--- config.mk ---
export PLATFORM = ihp-sg13g2
export DESIGN_NAME = mac_accum_ctrl
export DESIGN_NICKNAME = d
export VERILOG_FILES = /design/src/rtl/mac_accum_ctrl.sv
export SDC_FILE = /design/constraint.sdc
export NUM_CORES = 1
export LEC_CHECK = 0
export BUFFER_PORTS_ARGS = -buffer_cell sg13g2_buf_4
export CAP_MARGIN = 40
export CORE_MARGIN = 20
export CORE_UTILIZATION = 50
export DETAILED_ROUTE_END_ITERATION = 10
export MAX_ROUTING_LAYER = Metal4
export PLACE_DENSITY_LB_ADDON = 0.08
export REMOVE_ABC_BUFFERS = 1
export SLEW_MARGIN = 25
export SYNTH_ARGS = -nofsm -noshare
export SYNTH_HDL_FRONTEND = slang
export SYNTH_SLANG_ARGS = --single-unit
--- constraint.sdc ---
create_clock -name clk -period 3.39 [get_ports clk]
set_clock_uncertainty 0.2 [all_clocks]
set_input_delay 0.339 -clock clk [delete_from_list [all_inputs] [get_ports clk]]
set_output_delay 0.339 -clock clk [all_outputs]
set_load 0.005 [all_outputs]
--- src/rtl/mac_accum_ctrl.sv ---
// Dot-product accumulation controller for a pipelined adder tree: tracks in-flight
// chunk tags, accumulates returned sums per vector and queues results in a FWFT FIFO.
module mac_accum_ctrl #(
  parameter int SUM_W     = 20,
  parameter int ACC_W     = 32,
  parameter int TREE_LAT  = 4,
  parameter int RES_DEPTH = 4,
  parameter int CNT_W     = 16
) (
  input  logic             clk,
  input  logic             rst_n,
  input  logic             in_valid_i,
  input  logic             in_last_i,
  output logic             in_ready_o,
  output logic             tree_valid_o,
  input  logic [SUM_W-1:0] tree_sum_i,
  input  logic             tree_sum_valid_i,
  output logic             res_valid_o,
  input  logic             res_ready_i,
  output logic [ACC_W-1:0] res_data_o,
  output logic [CNT_W-1:0] res_chunks_o,
  output logic             err_o
);

  localparam int TAG_D = TREE_LAT + 1;
  localparam int TPW   = (TAG_D > 1) ? $clog2(TAG_D) : 1;
  localparam int TCW   = $clog2(TAG_D + 1);
  localparam int RPW   = $clog2(RES_DEPTH);
  localparam int RCW   = $clog2(RES_DEPTH + 1);

  localparam logic [TPW-1:0] TAG_PTR_LAST = TPW'(TAG_D - 1);
  localparam logic [RPW-1:0] RES_PTR_LAST = RPW'(RES_DEPTH - 1);
  localparam logic [TCW-1:0] TAG_FULL     = TCW'(TAG_D);
  localparam logic [RCW-1:0] RES_FULL     = RCW'(RES_DEPTH);

  // Handshakes: a chunk moves on in_valid_i && in_ready_o; a result moves on
  // res_valid_o && res_ready_i; the tree answers every issued chunk, in order.

  logic [TAG_D-1:0] tag_mem;
  logic [TPW-1:0]   tag_wr_ptr, tag_rd_ptr;
  logic [TCW-1:0]   tag_cnt;

  logic [ACC_W-1:0] acc;
  logic [CNT_W-1:0] chunk_cnt;

  logic [ACC_W-1:0] res_data_mem [RES_DEPTH];
  logic [CNT_W-1:0] res_cnt_mem  [RES_DEPTH];
  logic [RPW-1:0]   res_wr_ptr, res_rd_ptr;
  logic [RCW-1:0]   res_fill;
  logic [RCW-1:0]   pend_cnt;
  logic             err_q;

  logic                    accept;
  logic                    sum_fire;
  logic                    spurious;
  logic                    head_last;
  logic                    res_wr;
  logic                    res_pop;
  logic signed [SUM_W-1:0] sum_s;
  logic [ACC_W-1:0]        acc_next;
  logic [CNT_W-1:0]        chunk_next;

  assign in_ready_o   = (tag_cnt < TAG_FULL) && (pend_cnt < RES_FULL);
  assign accept       = in_valid_i && in_ready_o;
  assign tree_valid_o = accept;

  // A sum with no outstanding tag is a protocol violation and is dropped.
  assign sum_fire  = tree_sum_valid_i && (tag_cnt != '0);
  assign spurious  = tree_sum_valid_i && (tag_cnt == '0);
  assign head_last = tag_mem[tag_rd_ptr];

  assign sum_s      = tree_sum_i;
  assign acc_next   = acc + ACC_W'(sum_s);
  assign chunk_next = chunk_cnt + 1'b1;

  assign res_wr  = sum_fire && head_last;
  assign res_pop = res_valid_o && res_ready_i;

  assign res_valid_o  = (res_fill != '0);
  assign res_data_o   = res_data_mem[res_rd_ptr];
  assign res_chunks_o = res_cnt_mem[res_rd_ptr];
  assign err_o        = err_q;

  always_ff @(posedge clk or negedge rst_n) begin
    if (!rst_n) begin
      tag_wr_ptr <= '0;
      tag_rd_ptr <= '0;
      tag_cnt    <= '0;
      acc        <= '0;
      chunk_cnt  <= '0;
      res_wr_ptr <= '0;
      res_rd_ptr <= '0;
      res_fill   <= '0;
      pend_cnt   <= '0;
      err_q      <= 1'b0;
    end else begin
      if (accept)
        tag_wr_ptr <= (tag_wr_ptr == TAG_PTR_LAST) ? '0 : tag_wr_ptr + 1'b1;
      if (sum_fire)
        tag_rd_ptr <= (tag_rd_ptr == TAG_PTR_LAST) ? '0 : tag_rd_ptr + 1'b1;

      case ({accept, sum_fire})
        2'b10:   tag_cnt <= tag_cnt + 1'b1;
        2'b01:   tag_cnt <= tag_cnt - 1'b1;
        default: tag_cnt <= tag_cnt;
      endcase

      // The last sum of a vector goes straight to the FIFO so the next vector starts from 0.
      if (sum_fire) begin
        if (head_last) begin
          acc       <= '0;
          chunk_cnt <= '0;
        end else begin
          acc       <= acc_next;
          chunk_cnt <= chunk_next;
        end
      end

      if (res_wr)
        res_wr_ptr <= (res_wr_ptr == RES_PTR_LAST) ? '0 : res_wr_ptr + 1'b1;
      if (res_pop)
        res_rd_ptr <= (res_rd_ptr == RES_PTR_LAST) ? '0 : res_rd_ptr + 1'b1;

      case ({res_wr, res_pop})
        2'b10:   res_fill <= res_fill + 1'b1;
        2'b01:   res_fill <= res_fill - 1'b1;
        default: res_fill <= res_fill;
      endcase

      case ({accept && in_last_i, res_pop})
        2'b10:   pend_cnt <= pend_cnt + 1'b1;
        2'b01:   pend_cnt <= pend_cnt - 1'b1;
        default: pend_cnt <= pend_cnt;
      endcase

      if (spurious)
        err_q <= 1'b1;
    end
  end

  // Storage needs no reset: the pointers and counts define what is valid.
  always_ff @(posedge clk) begin
    if (accept)
      tag_mem[tag_wr_ptr] <= in_last_i;
    if (res_wr) begin
      res_data_mem[res_wr_ptr] <= acc_next;
      res_cnt_mem[res_wr_ptr]  <= chunk_next;
    end
  end

endmodule

--- ihp-sg13g2_excerpts/config.mk ---
# Excerpt of ihp-sg13g2/config.mk
# A value set with ?= is a default, which the design's own settings replace.
export DONT_USE_CELLS += \
sg13g2_lgcp_1 \
sg13g2_sighold \
sg13g2_slgcp_1 \
sg13g2_dfrbp_2
export IO_PLACER_V ?= Metal2
export IO_PLACER_H ?= Metal3
export MIN_ROUTING_LAYER    ?= Metal2
export MAX_ROUTING_LAYER    ?= Metal5
--- ihp-sg13g2_excerpts/tech.lef ---
# Excerpt of ihp-sg13g2/lef/sg13g2_tech.lef
LAYER Metal1
  TYPE ROUTING ;
  DIRECTION HORIZONTAL ;
  PITCH 0.42 ;
  WIDTH 0.16 ;
END Metal1
LAYER Metal2
  TYPE ROUTING ;
  DIRECTION VERTICAL ;
  PITCH 0.48 ;
  WIDTH 0.20 ;
END Metal2
LAYER Metal3
  TYPE ROUTING ;
  DIRECTION HORIZONTAL ;
  PITCH 0.42 ;
  WIDTH 0.20 ;
END Metal3
LAYER Metal4
  TYPE ROUTING ;
  DIRECTION VERTICAL ;
  PITCH 0.48 ;
  WIDTH 0.20 ;
END Metal4
LAYER Metal5
  TYPE ROUTING ;
  DIRECTION HORIZONTAL ;
  PITCH 0.42 ;
  WIDTH 0.20 ;
END Metal5
# Excerpt of ihp-sg13g2/lef/sg13g2_stdcell.lef
SITE CoreSite
  CLASS CORE ;
  SIZE 0.48 BY 3.78 ;
END CoreSite
--- ihp-sg13g2_excerpts/setRC.tcl ---
# Excerpt of ihp-sg13g2/setRC.tcl
# kohm/um and pF/um, for estimates until the routed wires are extracted.
set_layer_rc -layer Metal2 -resistance 2.53519E-03 -capacitance 1.69121E-04
set_layer_rc -layer Metal3 -resistance 1.54329E-03 -capacitance 1.82832E-04
set_layer_rc -layer Metal4 -resistance 6.31424E-04 -capacitance 1.66454E-04
set_layer_rc -layer Metal5 -resistance 6.84051E-04 -capacitance 8.57431E-05
set_wire_rc -signal -resistance 2.07259E-03 -capacitance 1.73072E-04
set_wire_rc -clock -resistance 2.48603E-03 -capacitance 1.44812E-04
--- ihp-sg13g2_excerpts/cells.lib ---
/* Parts of the Liberty data used for synthesis and timing (excerpt, values as in the source). It
   holds, for a selection of cell families, the type with the most instances after synthesis of run
   1. It also covers part of the worst setup path after layout of run 1. Some of that path's arcs
   have their delay table, in full. Where several tables fit an arc's edges, the slowest sets its
   delay; tables that set no delay on this path are left out. Other cells, attributes and tables are
   omitted. */
/* ihp-sg13g2/lib/sg13g2_stdcell_typ_1p20V_25C.lib */
library (sg13g2_stdcell_typ_1p20V_25C) {
  delay_model : table_lookup;
  capacitive_load_unit (1,pf);
  leakage_power_unit : "1pW";
  time_unit : "1ns";
  voltage_unit : "1V";
  nom_temperature : 25;
  nom_voltage : 1.2;
  operating_conditions (sg13g2_stdcell_typ_1p20V_25C) {
    process : 1;
    temperature : 25;
    voltage : 1.2;
  }
  lu_table_template (TIMING_DELAY_7x7ds1) {
    variable_1 : input_net_transition;
    variable_2 : total_output_net_capacitance;
  }
  cell (sg13g2_a22oi_1) {
    area : 10.8486;
    pin (Y) {
      direction : "output";
      function : "!((A1*A2)+(B1*B2))";
      max_capacitance : 0.3;
      timing () {
        related_pin : "A1";
        timing_sense : negative_unate;
        timing_type : combinational;
        when : "(A2 * B1)";
        cell_rise (TIMING_DELAY_7x7ds1) {
          index_1 ("0.0186, 0.0966, 0.174, 0.3294, 0.6408, 1.263, 2.5074");
          index_2 ("0.001, 0.0234, 0.039, 0.0648, 0.108, 0.18, 0.3");
          values ( \
            "0.0540753, 0.18555, 0.275741, 0.42466, 0.673304, 1.08868, 1.77972", \
            "0.082028, 0.218856, 0.30942, 0.458536, 0.708053, 1.12288, 1.8149", \
            "0.0986505, 0.246579, 0.337953, 0.48735, 0.737021, 1.15301, 1.84438", \
            "0.11957, 0.295256, 0.392474, 0.545019, 0.79541, 1.21098, 1.90293", \
            "0.143134, 0.372397, 0.485575, 0.65223, 0.911946, 1.33081, 2.02332", \
            "0.166266, 0.481339, 0.623826, 0.822824, 1.11447, 1.55669, 2.25885", \
            "0.194289, 0.6241, 0.817698, 1.07641, 1.43095, 1.94219, 2.70033" \
          );
        }
      }
    }
    pin (A1) {
      direction : "input";
      capacitance : 0.00310361;
    }
    pin (A2) {
      direction : "input";
      capacitance : 0.00309569;
    }
    pin (B1) {
      direction : "input";
      capacitance : 0.00303787;
    }
    pin (B2) {
      direction : "input";
      capacitance : 0.00301539;
    }
  }
  cell (sg13g2_dfrbpq_1) {
    area : 48.9888;
    cell_leakage_power : 510.516;
    pin (Q) {
      direction : "output";
      function : "IQ";
      max_capacitance : 0.3;
    }
    pin (CLK) {
      direction : "input";
      capacitance : 0.00276968;
    }
    pin (D) {
      direction : "input";
      capacitance : 0.00141962;
    }
    pin (RESET_B) {
      direction : "input";
      capacitance : 0.00508666;
    }
    ff (IQ,IQN) {
      clear : "RESET_B'";
      clocked_on : "CLK";
      next_state : "D";
    }
  }
  cell (sg13g2_dlygate4sd3_1) {
    area : 16.3296;
    pin (X) {
      direction : "output";
      function : "A";
      max_capacitance : 0.3;
      timing () {
        related_pin : "A";
        timing_sense : positive_unate;
        timing_type : combinational;
        cell_fall (TIMING_DELAY_7x7ds1) {
          index_1 ("0.0186, 0.0966, 0.174, 0.3294, 0.6408, 1.263, 2.5074");
          index_2 ("0.001, 0.0234, 0.039, 0.0648, 0.108, 0.18, 0.3");
          values ( \
            "0.35893, 0.437052, 0.476526, 0.536837, 0.634141, 0.794506, 1.061", \
            "0.402075, 0.480173, 0.51913, 0.579847, 0.677245, 0.837373, 1.10383", \
            "0.438218, 0.516379, 0.555918, 0.616099, 0.71346, 0.873871, 1.14025", \
            "0.499116, 0.577275, 0.61644, 0.677031, 0.774362, 0.93469, 1.20117", \
            "0.593103, 0.671387, 0.710501, 0.770994, 0.868489, 1.02876, 1.29527", \
            "0.727564, 0.805561, 0.84478, 0.905353, 1.00285, 1.16316, 1.42966", \
            "0.90967, 0.988401, 1.02775, 1.08858, 1.18601, 1.34632, 1.61288" \
          );
        }
      }
    }
    pin (A) {
      direction : "input";
      capacitance : 0.00150175;
    }
  }
  cell (sg13g2_mux2_1) {
    area : 18.144;
    cell_leakage_power : 246.339;
    pin (X) {
      direction : "output";
      function : "(!S*A0)+(S*A1)";
      max_capacitance : 0.3;
    }
    pin (A0) {
      direction : "input";
      capacitance : 0.00278055;
    }
    pin (A1) {
      direction : "input";
      capacitance : 0.00288461;
    }
    pin (S) {
      direction : "input";
      capacitance : 0.00505031;
    }
  }
  cell (sg13g2_nand2_1) {
    area : 7.2576;
    cell_leakage_power : 81.2456;
    pin (Y) {
      direction : "output";
      function : "!(A*B)";
      max_capacitance : 0.3;
    }
    pin (A) {
      direction : "input";
      capacitance : 0.00288593;
    }
    pin (B) {
      direction : "input";
      capacitance : 0.00297812;
    }
  }
  cell (sg13g2_nor2_1) {
    area : 7.2576;
    pin (Y) {
      direction : "output";
      function : "!(A+B)";
      max_capacitance : 0.3;
      timing () {
        related_pin : "A";
        timing_sense : negative_unate;
        timing_type : combinational;
        cell_rise (TIMING_DELAY_7x7ds1) {
          index_1 ("0.0186, 0.0966, 0.174, 0.3294, 0.6408, 1.263, 2.5074");
          index_2 ("0.001, 0.0234, 0.039, 0.0648, 0.108, 0.18, 0.3");
          values ( \
            "0.0419479, 0.172917, 0.262696, 0.410879, 0.65908, 1.07259, 1.76256", \
            "0.0656106, 0.20404, 0.294121, 0.442904, 0.691418, 1.10509, 1.79543", \
            "0.078468, 0.231196, 0.322426, 0.471306, 0.720053, 1.13415, 1.82326", \
            "0.0942048, 0.278964, 0.376611, 0.528871, 0.778382, 1.19248, 1.88214", \
            "0.113173, 0.354733, 0.468592, 0.635964, 0.89528, 1.31255, 2.0027", \
            "0.138483, 0.462657, 0.607311, 0.806095, 1.09842, 1.54006, 2.23976", \
            "0.171975, 0.607649, 0.801928, 1.06065, 1.41535, 1.92632, 2.68189" \
          );
        }
      }
    }
    pin (A) {
      direction : "input";
      capacitance : 0.00304068;
    }
    pin (B) {
      direction : "input";
      capacitance : 0.00291906;
    }
  }
  cell (sg13g2_o21ai_1) {
    area : 9.072;
    cell_leakage_power : 126.64;
    pin (Y) {
      direction : "output";
      function : "!((A1+A2)*B1)";
      max_capacitance : 0.3;
    }
    pin (A1) {
      direction : "input";
      capacitance : 0.00337155;
    }
    pin (A2) {
      direction : "input";
      capacitance : 0.0033406;
    }
    pin (B1) {
      direction : "input";
      capacitance : 0.00320963;
    }
  }
}
# Cells and area after synthesis of run 1, for the excerpt's cell types
# synth_cells_by_type
cell,count,total_area_um2
dfrbpq_1,265,12982.0
o21ai_1,114,1034.2
nand2_1,114,827.4
mux2_1,107,1941.4
nor2_1,97,704.0
a22oi_1,23,249.5
other types (31),552,7029.0
total,1272,24767.5

# Cell delays on the worst setup path of the routed design of run 1
# Loads are pin plus wire capacitance. Wire resistance can move a delay away from a plain table lookup.
# layout_launch
path_type,input -> register
port_arrival_ns,0.3390
# layout_arcs
cell,arc,edges,wire_delay_in_ns,input_transition_ns,fanout,load_pF,cell_delay_ns
dlygate4sd3_1,A to X,fall to fall,0.0001,0.0002,1,0.0098,0.3793
buf_4,A to X,fall to fall,0.0002,0.0566,6,0.0254,0.0976
a21oi_1,A1 to Y,fall to rise,0.0002,0.0340,2,0.0080,0.0933
a221oi_1,A1 to Y,rise to fall,0.0001,0.0961,3,0.0172,0.1636
a221oi_1,B1 to Y,fall to rise,0.0003,0.1437,1,0.0046,0.1676
o21ai_1,B1 to Y,rise to fall,0.0000,0.1258,2,0.0071,0.0886
a221oi_1,A1 to Y,fall to rise,0.0000,0.0703,4,0.0385,0.4601
a21oi_2,A2 to Y,rise to fall,0.0016,0.5275,6,0.0298,0.2461
nor2_1,A to Y,fall to rise,0.0003,0.1682,3,0.0183,0.1946
mux2_1,S to X,rise to fall,0.0001,0.1760,1,0.0039,0.2022
a22oi_1,A1 to Y,fall to rise,0.0000,0.0380,5,0.0340,0.2542
a21oi_1,A2 to Y,rise to fall,0.0010,0.3094,1,0.0022,0.1220
# layout_path_end
arrival_ns,2.8122
t_required_ns,3.3663
setup_slack_ns,0.5541

==> results of run 1 <==
[state kept, by name (all words and copies together) (netlist names)]
signal and cells:
tag_cnt 3, res_data_mem 128, tag_mem 5, acc 32
res_rd_ptr 2, res_fill 3, res_cnt_mem 64, err_o 1
pend_cnt 3, tag_wr_ptr 3, res_wr_ptr 2, tag_rd_ptr 3
chunk_cnt 16
[through the flow]
step	power (µW)	TNS [ps]	instances	utilization	hold WS [ps]
floorplan	9237	-89000	1354	-	60.11
global placement	10510	0	1536	0.5551	70.56
detailed placement	10560	0	1536	0.5551	76.42
CTS	13480	0	1588	0.5981	11.84
global route	14060	0	1588	0.5981	8.497
finish	13370	0	1588	0.5981	33.53
[kinds of logic after synthesis]
family / share of synthesized area
other: 0.0002930
AO/OA/AOI/OAI: 0.1015
AND/OR/NAND/NOR: 0.1226
flip-flops: 0.5242
buffers and inverters: 0.05062
multiplexers: 0.1522
XOR/XNOR: 0.04864
[cells in the mapped netlist (3+ instances only)]
library cell    n
xnor2_1        63
buf_4           5
nor2b_1        11
a221oi_1       10
nor3_1         29
o21ai_1       114
buf_2           5
inv_1          39
nand2_1       114
nand4_1         3
and2_2          4
and2_1         14
mux4_1         48
buf_1          95
nor4_1         16
or2_1           9
nand3b_1        7
xor2_1         20
nand2b_1       12
mux2_1        107
nand3_1        18
nor2_1         97
a21o_1         21
and3_1          5
dfrbpq_1      265
and4_1          4
a22oi_1        23
buf_8           8
or3_1           9
a21oi_1        87
[layout make-up]
type / count / area (µm²)
Clock buffer: 50 / 2072
Clock inverter: 1 / 5.443
Fill cell: 2437 / 19580
Inverter: 39 / 212.3
Multi-Input combinational cell: 853 / 10530
Sequential cell: 265 / 12980
Tie cell: 197 / 1430
Timing Repair Buffer: 183 / 1914
[power groups by stage]
stage / logic (µW) / registers (µW) / clock network [µW]
2_1_floorplan: 2760 / 6480 / 0
4_1_cts: 4070 / 6470 / 2930
5_1_grt: 4440 / 6570 / 3050
6_report: 4000 / 6460 / 2910
3_5_place_dp: 4050 / 6510 / 0
3_3_place_gp: 4020 / 6490 / 0
[final timing paths]
kind	endpoint	slack, ps	depth (start not counted)
worst max-delay path	res_data_mem[1][27]	550	12
worst min-delay path	err_o	30	2
worst max register to register	res_data_mem[1][27]	820	10
worst min register to register	pend_cnt[2]	80	1
max in group asynchronous	acc[16]	2150	4
min in group asynchronous	chunk_cnt[0]	270	2
[layer usage]
metal   share of wire  track usage  vias up
Metal5              0            -        -
Metal1              -            -     5116
Metal4          0.013    0.0006920        0
Metal3           0.45       0.1354      112
Metal2           0.53       0.1976     4364
[worst max-delay path, delay by kind of cell]
| kind | cells | cell delay, ps |
|---|---|---|
| buffers and inverters | 2 | 480 |
| and+or+nand+nor | 1 | 190 |
| AOI/OAI and AO/OA | 8 | 1590 |
| muxes | 1 | 200 |
[what timing repair did]
item / CTS / global route
endpoints found under the hold margin: 1 / 0
hold buffers: 1 / 0
resized for setup: 0 / 0
==> flow_summary.ini, run 1 <==
[critical_path]
cpMaxStageDelayCell = a221oi_1
cp.required_ps = 3370
regToRegStartpoint = acc[0]
path_max_fanout = 6
worstPathCellList = dlygate4sd3_1, buf_4, a21oi_1, a221oi_1, a221oi_1, o21ai_1, a221oi_1, a21oi_2, nor2_1, mux2_1, a22oi_1, a21oi_1
worstSetupStartpointType = input pin
crit_path_end_kind = register
critPathKind = input pin to register
worst_path_most_repeated_cell = a221oi_1
max_stage_delay_ps = 460
worstPathArrival_ps = 2810
crit_start = tree_sum_i[0]

[clock_tree]
post-cts-setup-buffers = 0
clock_latency_ps = 310
clockRootBuffer = buf_8
clk_pin_slew_ps = 30
clockBufferDepth = 3
tritoncts = built
ctsHtreeMaxLevel = 3
cts_buffers = 43
clock-sinks = 265

[die]
rows = 58
die_h_um = 262.6
nWellTaps = 0
die_area_um2 = 68940
core_area_um2 = 48720
initial_utilization = 0.5083
io_pins = 78
die_x_um = 262.6

[synthesis]
syn-cell-area_um2 = 24770
ys_warn_count = 1
netlist_instances = 1272
seq_area_frac_synth = 0.5242
synth_ff_type = dfrbpq_1
yosysTopAreaCell = dfrbpq_1
ys_ff_latch = 265
yosysTopAreaCellShare = 0.5242
syn_avg_cell_area_um2 = 19.47
synth_area_leaders = dfrbpq_1 (52%), mux2_1 (7.8%), mux4_1 (7.4%)
synth.distinct_cells = 37

[pwr]
power_leakage_uw = 1.419
swShare = 0.2537
pwr-share-clk = 0.217
p_int_uw = 9979
comb_power_share = 0.299
irDropWorstVdd_mv = 18.22
cellPowerDensity_nw_per_um2 = 458.9
pwr-share-seq = 0.483
power_switching_uw = 3392

[run_status]
run_status = finished clean

[route]
wl_metal2_um = 22720
drtAntennaViolNets = 0
drc = 0
initialDrtViolationCount = 387
dr.pass1.iters = 4
metal3_length_um = 19410
vias_per_cell = 6.040
wl_metal4_um = 564
num_vias = 9592
routedWlPerCell_um = 26.88
wl_um = 42690

[place]
io_buffers = 77
place_area_um2 = 27050
gp_congestion = 0.6007
dpl.hpwl_um = 32460
pre_cts_ws_ps = 683.6

[sta]
drv_fanout = 0
fin_crit_sh = 0.8365
hold_viol_final = 0
slew_violations = 0
setup_ws_ps = 554.1
worst_slew_margin_rel = 0.7896
max_freq_mhz = 352.6
rsz0062_at_grt = false
tightestPinTransition_ps = 527.5
period_minus_slack_ps = 2836
finalSetupViolCount = 0

[cells_and_area]
final_common_cell = dfrbpq_1
design_area_um2 = 29140
layout_common_cells = dfrbpq_1 (265), tiehi (197), nand2_1 (114), o21ai_1 (114), mux2_1 (107)
antenna_cells = 0
area_growth_pct = 17.65
nets = 1608
drive_above_1_share = 0.09068

[grt]
grt_pass1_wl_um = 67330
grt_max_degree = 9
overflow = 0
grt_util_all_layers = 0.1133
antenna_found_initial = 0
grt_pass1_vias = 10230

[run]
maxCapViolCount = 0

[hold_path]
hold_class = input pin to register
min_from = tree_sum_valid_i
Power figures use the tool's default switching activity.
==> run 2, diff against run 1 <==
Clock period 3.39 ns to 2.3 ns, I/O delays scaled along.
==> flow_summary.ini, run 2 (synthesized netlist as in run 1, its figures left out) <==
[hold_path]
hold_class = input pin to register
min_path_cells = 3

[cells_and_area]
antenna_cells = 0
layout_common_cells = dfrbpq_1 (262), tiehi (197), buf_1 (134)
final_common_cell = dfrbpq_1
post-route-util = 0.6134
n_fill_cell = 2421
top_regs = res_data_mem: 128 flops, res_cnt_mem: 64 flops, acc: 32 flops
largest_reg_flops = 128
drive_above_1_share = 0.1119
area_growth_pct = 20.67
regMostFlops = res_data_mem
nets = 1673

[critical_path]
max_stage_delay_ps = 260
worstPathArrival_ps = 2240
crit_path_end_kind = register
cpMaxStageDelayCell = xnor2_1
worst_path_most_repeated_cell = buf_1
path_max_fanout = 5
critPathKind = register to register
r2r_slack_ps = 30
worstSetupStartpointType = register
reg2reg_depth = 20
cp.required_ps = 2270
worstPathCellList = xnor2_1, buf_1, buf_1, buf_1, buf_1, buf_1, buf_1, buf_1, buf_1, buf_1, buf_1, buf_1, buf_1, buf_1, buf_1, buf_1, buf_1, buf_1, xnor2_1, o21ai_1

[die]
die_h_um = 262.6
initial_utilization = 0.5083
core_area_um2 = 48720
rows = 58
nWellTaps = 0
die_x_um = 262.6
io_pins = 78
die_area_um2 = 68940

[pwr]
pwr-share-clk = 0.213
comb_power_share = 0.313
pwr-share-seq = 0.474
cellPowerDensity_nw_per_um2 = 672.7
power_leakage_uw = 1.378
p_int_uw = 14950
irDropWorstVdd_mv = 7.249
swShare = 0.2565
power_switching_uw = 5158

[sta]
period_minus_slack_ps = 2267
rsz0062_at_grt = true
hold_viol_final = 0
slew_violations = 0
worst_slew_margin_rel = 0.7955
setup_ws_ps = 32.64
tightestPinTransition_ps = 512.7
drv_fanout = 0
max_freq_mhz = 441.0
finalSetupViolCount = 0
fin_crit_sh = 0.9858
finalSetupTns_ps = 0

[route]
metal3_length_um = 20690
initialDrtViolationCount = 490
drtAntennaViolNets = 0
routedWlPerCell_um = 27.20
wl_metal2_um = 23340
wl_um = 44970
drc = 0
num_vias = 9926
wl_metal4_um = 946
dr.pass1.iters = 4
vias_per_cell = 6.005

[grt]
grt_pass1_wl_um = 70130
grt_pass1_vias = 10340
antenna_found_initial = 0
grt_max_degree = 9
overflow = 0
grt_util_all_layers = 0.1175

[run]
maxCapViolCount = 0

[place]
pre_cts_ws_ps = -5.815
io_buffers = 77
dpl.hpwl_um = 33540
gp_congestion = 0.5964

[run_status]
run_status = finished clean

[clock_tree]
clockBufferDepth = 3
clk_pin_slew_ps = 30
clock_latency_ps = 310
tritoncts = built
cts_buffers = 43
clockRootBuffer = buf_8
ctsHtreeMaxLevel = 3
clock-sinks = 265
## run 2: changes by cell type in the layout (fill, tap and decap cells not counted), moves of 4 or more
cell           before  now
dlygate4sd3_1       1    5
nor4_2              1    5
buf_1              98  134
nor4_1             16   12
buf_8               9   15
buf_2               6   22
## run 2: per-stage QoR
step                      instance area [µm²]  hold WS, ps  power, µW  std cells
after floorplan                         25150        60.11      13610       1354
after global placement                  27420        71.33      15680       1568
after detailed placement                27420        76.48      15790       1568
after CTS                               29580        22.83      20100       1624
after global routing                    29890        44.34      21120       1653
final                                   29890        52.62      20110       1653
## run 2: final timing paths
| check | from | to |
|---|---|---|
| setup / recovery | acc[8] | acc[8] |
| setup reg to reg | acc[8] | acc[8] |
| min in group asynchronous | rst_n | tag_rd_ptr[1] |
| hold reg to reg | res_cnt_mem[2][6] | res_cnt_mem[2][6] |
| max in group asynchronous | rst_n | acc[4] |
| hold / removal | tree_sum_i[0] | res_data_mem[2][0] |
## run 2: layer usage
layer | vias to the layer above | GRT usage | share of wire
Metal1 | 5264 | - | -
Metal2 | 4502 | 0.2044 | 0.52
Metal3 | 160 | 0.1415 | 0.46
Metal4 | 0 | 0.0001258 | 0.021
Metal5 | - | - | 0
## run 2: power by group through the flow
stage	clock, µW	combinational (µW)	sequential, µW
3_5_place_dp	0	6200	9590
6_report	4280	6290	9540
5_1_grt	4500	6930	9690
2_1_floorplan	0	4070	9550
3_3_place_gp	0	6130	9550
4_1_cts	4320	6250	9540
## run 2: final cells by class
| cell class | instances | area (µm²) | share of cell area |
|---|---|---|---|
| sequential | 265 | 12990 | 0.4346 |
| multi-input combinational | 853 | 10610 | 0.3550 |
| timing repair buffer | 248 | 2571 | 0.08602 |
| clock buffer | 50 | 2072 | 0.06933 |
| tie | 197 | 1430 | 0.04784 |
| inverter | 39 | 212.3 | 0.007103 |
| clock inverter | 1 | 5.443 | 0.0001821 |
## run 2: timing repair
| item | CTS | global route |
|---|---|---|
| hold buffers | 5 | 0 |
| endpoints found under the setup margin | 0 | 91 |
| resized for setup | 0 | 16 |
| setup buffers | 0 | 29 |
| endpoints found under the hold margin | 13 | 0 |
## run 2: worst max-delay path: cells and delay by family, from the launching register on
kind	cells	cell delay [ps]
buffers and inverters	17	1230
flip-flops	1	200
AO/OA/AOI/OAI	1	130
XOR/XNOR	2	390
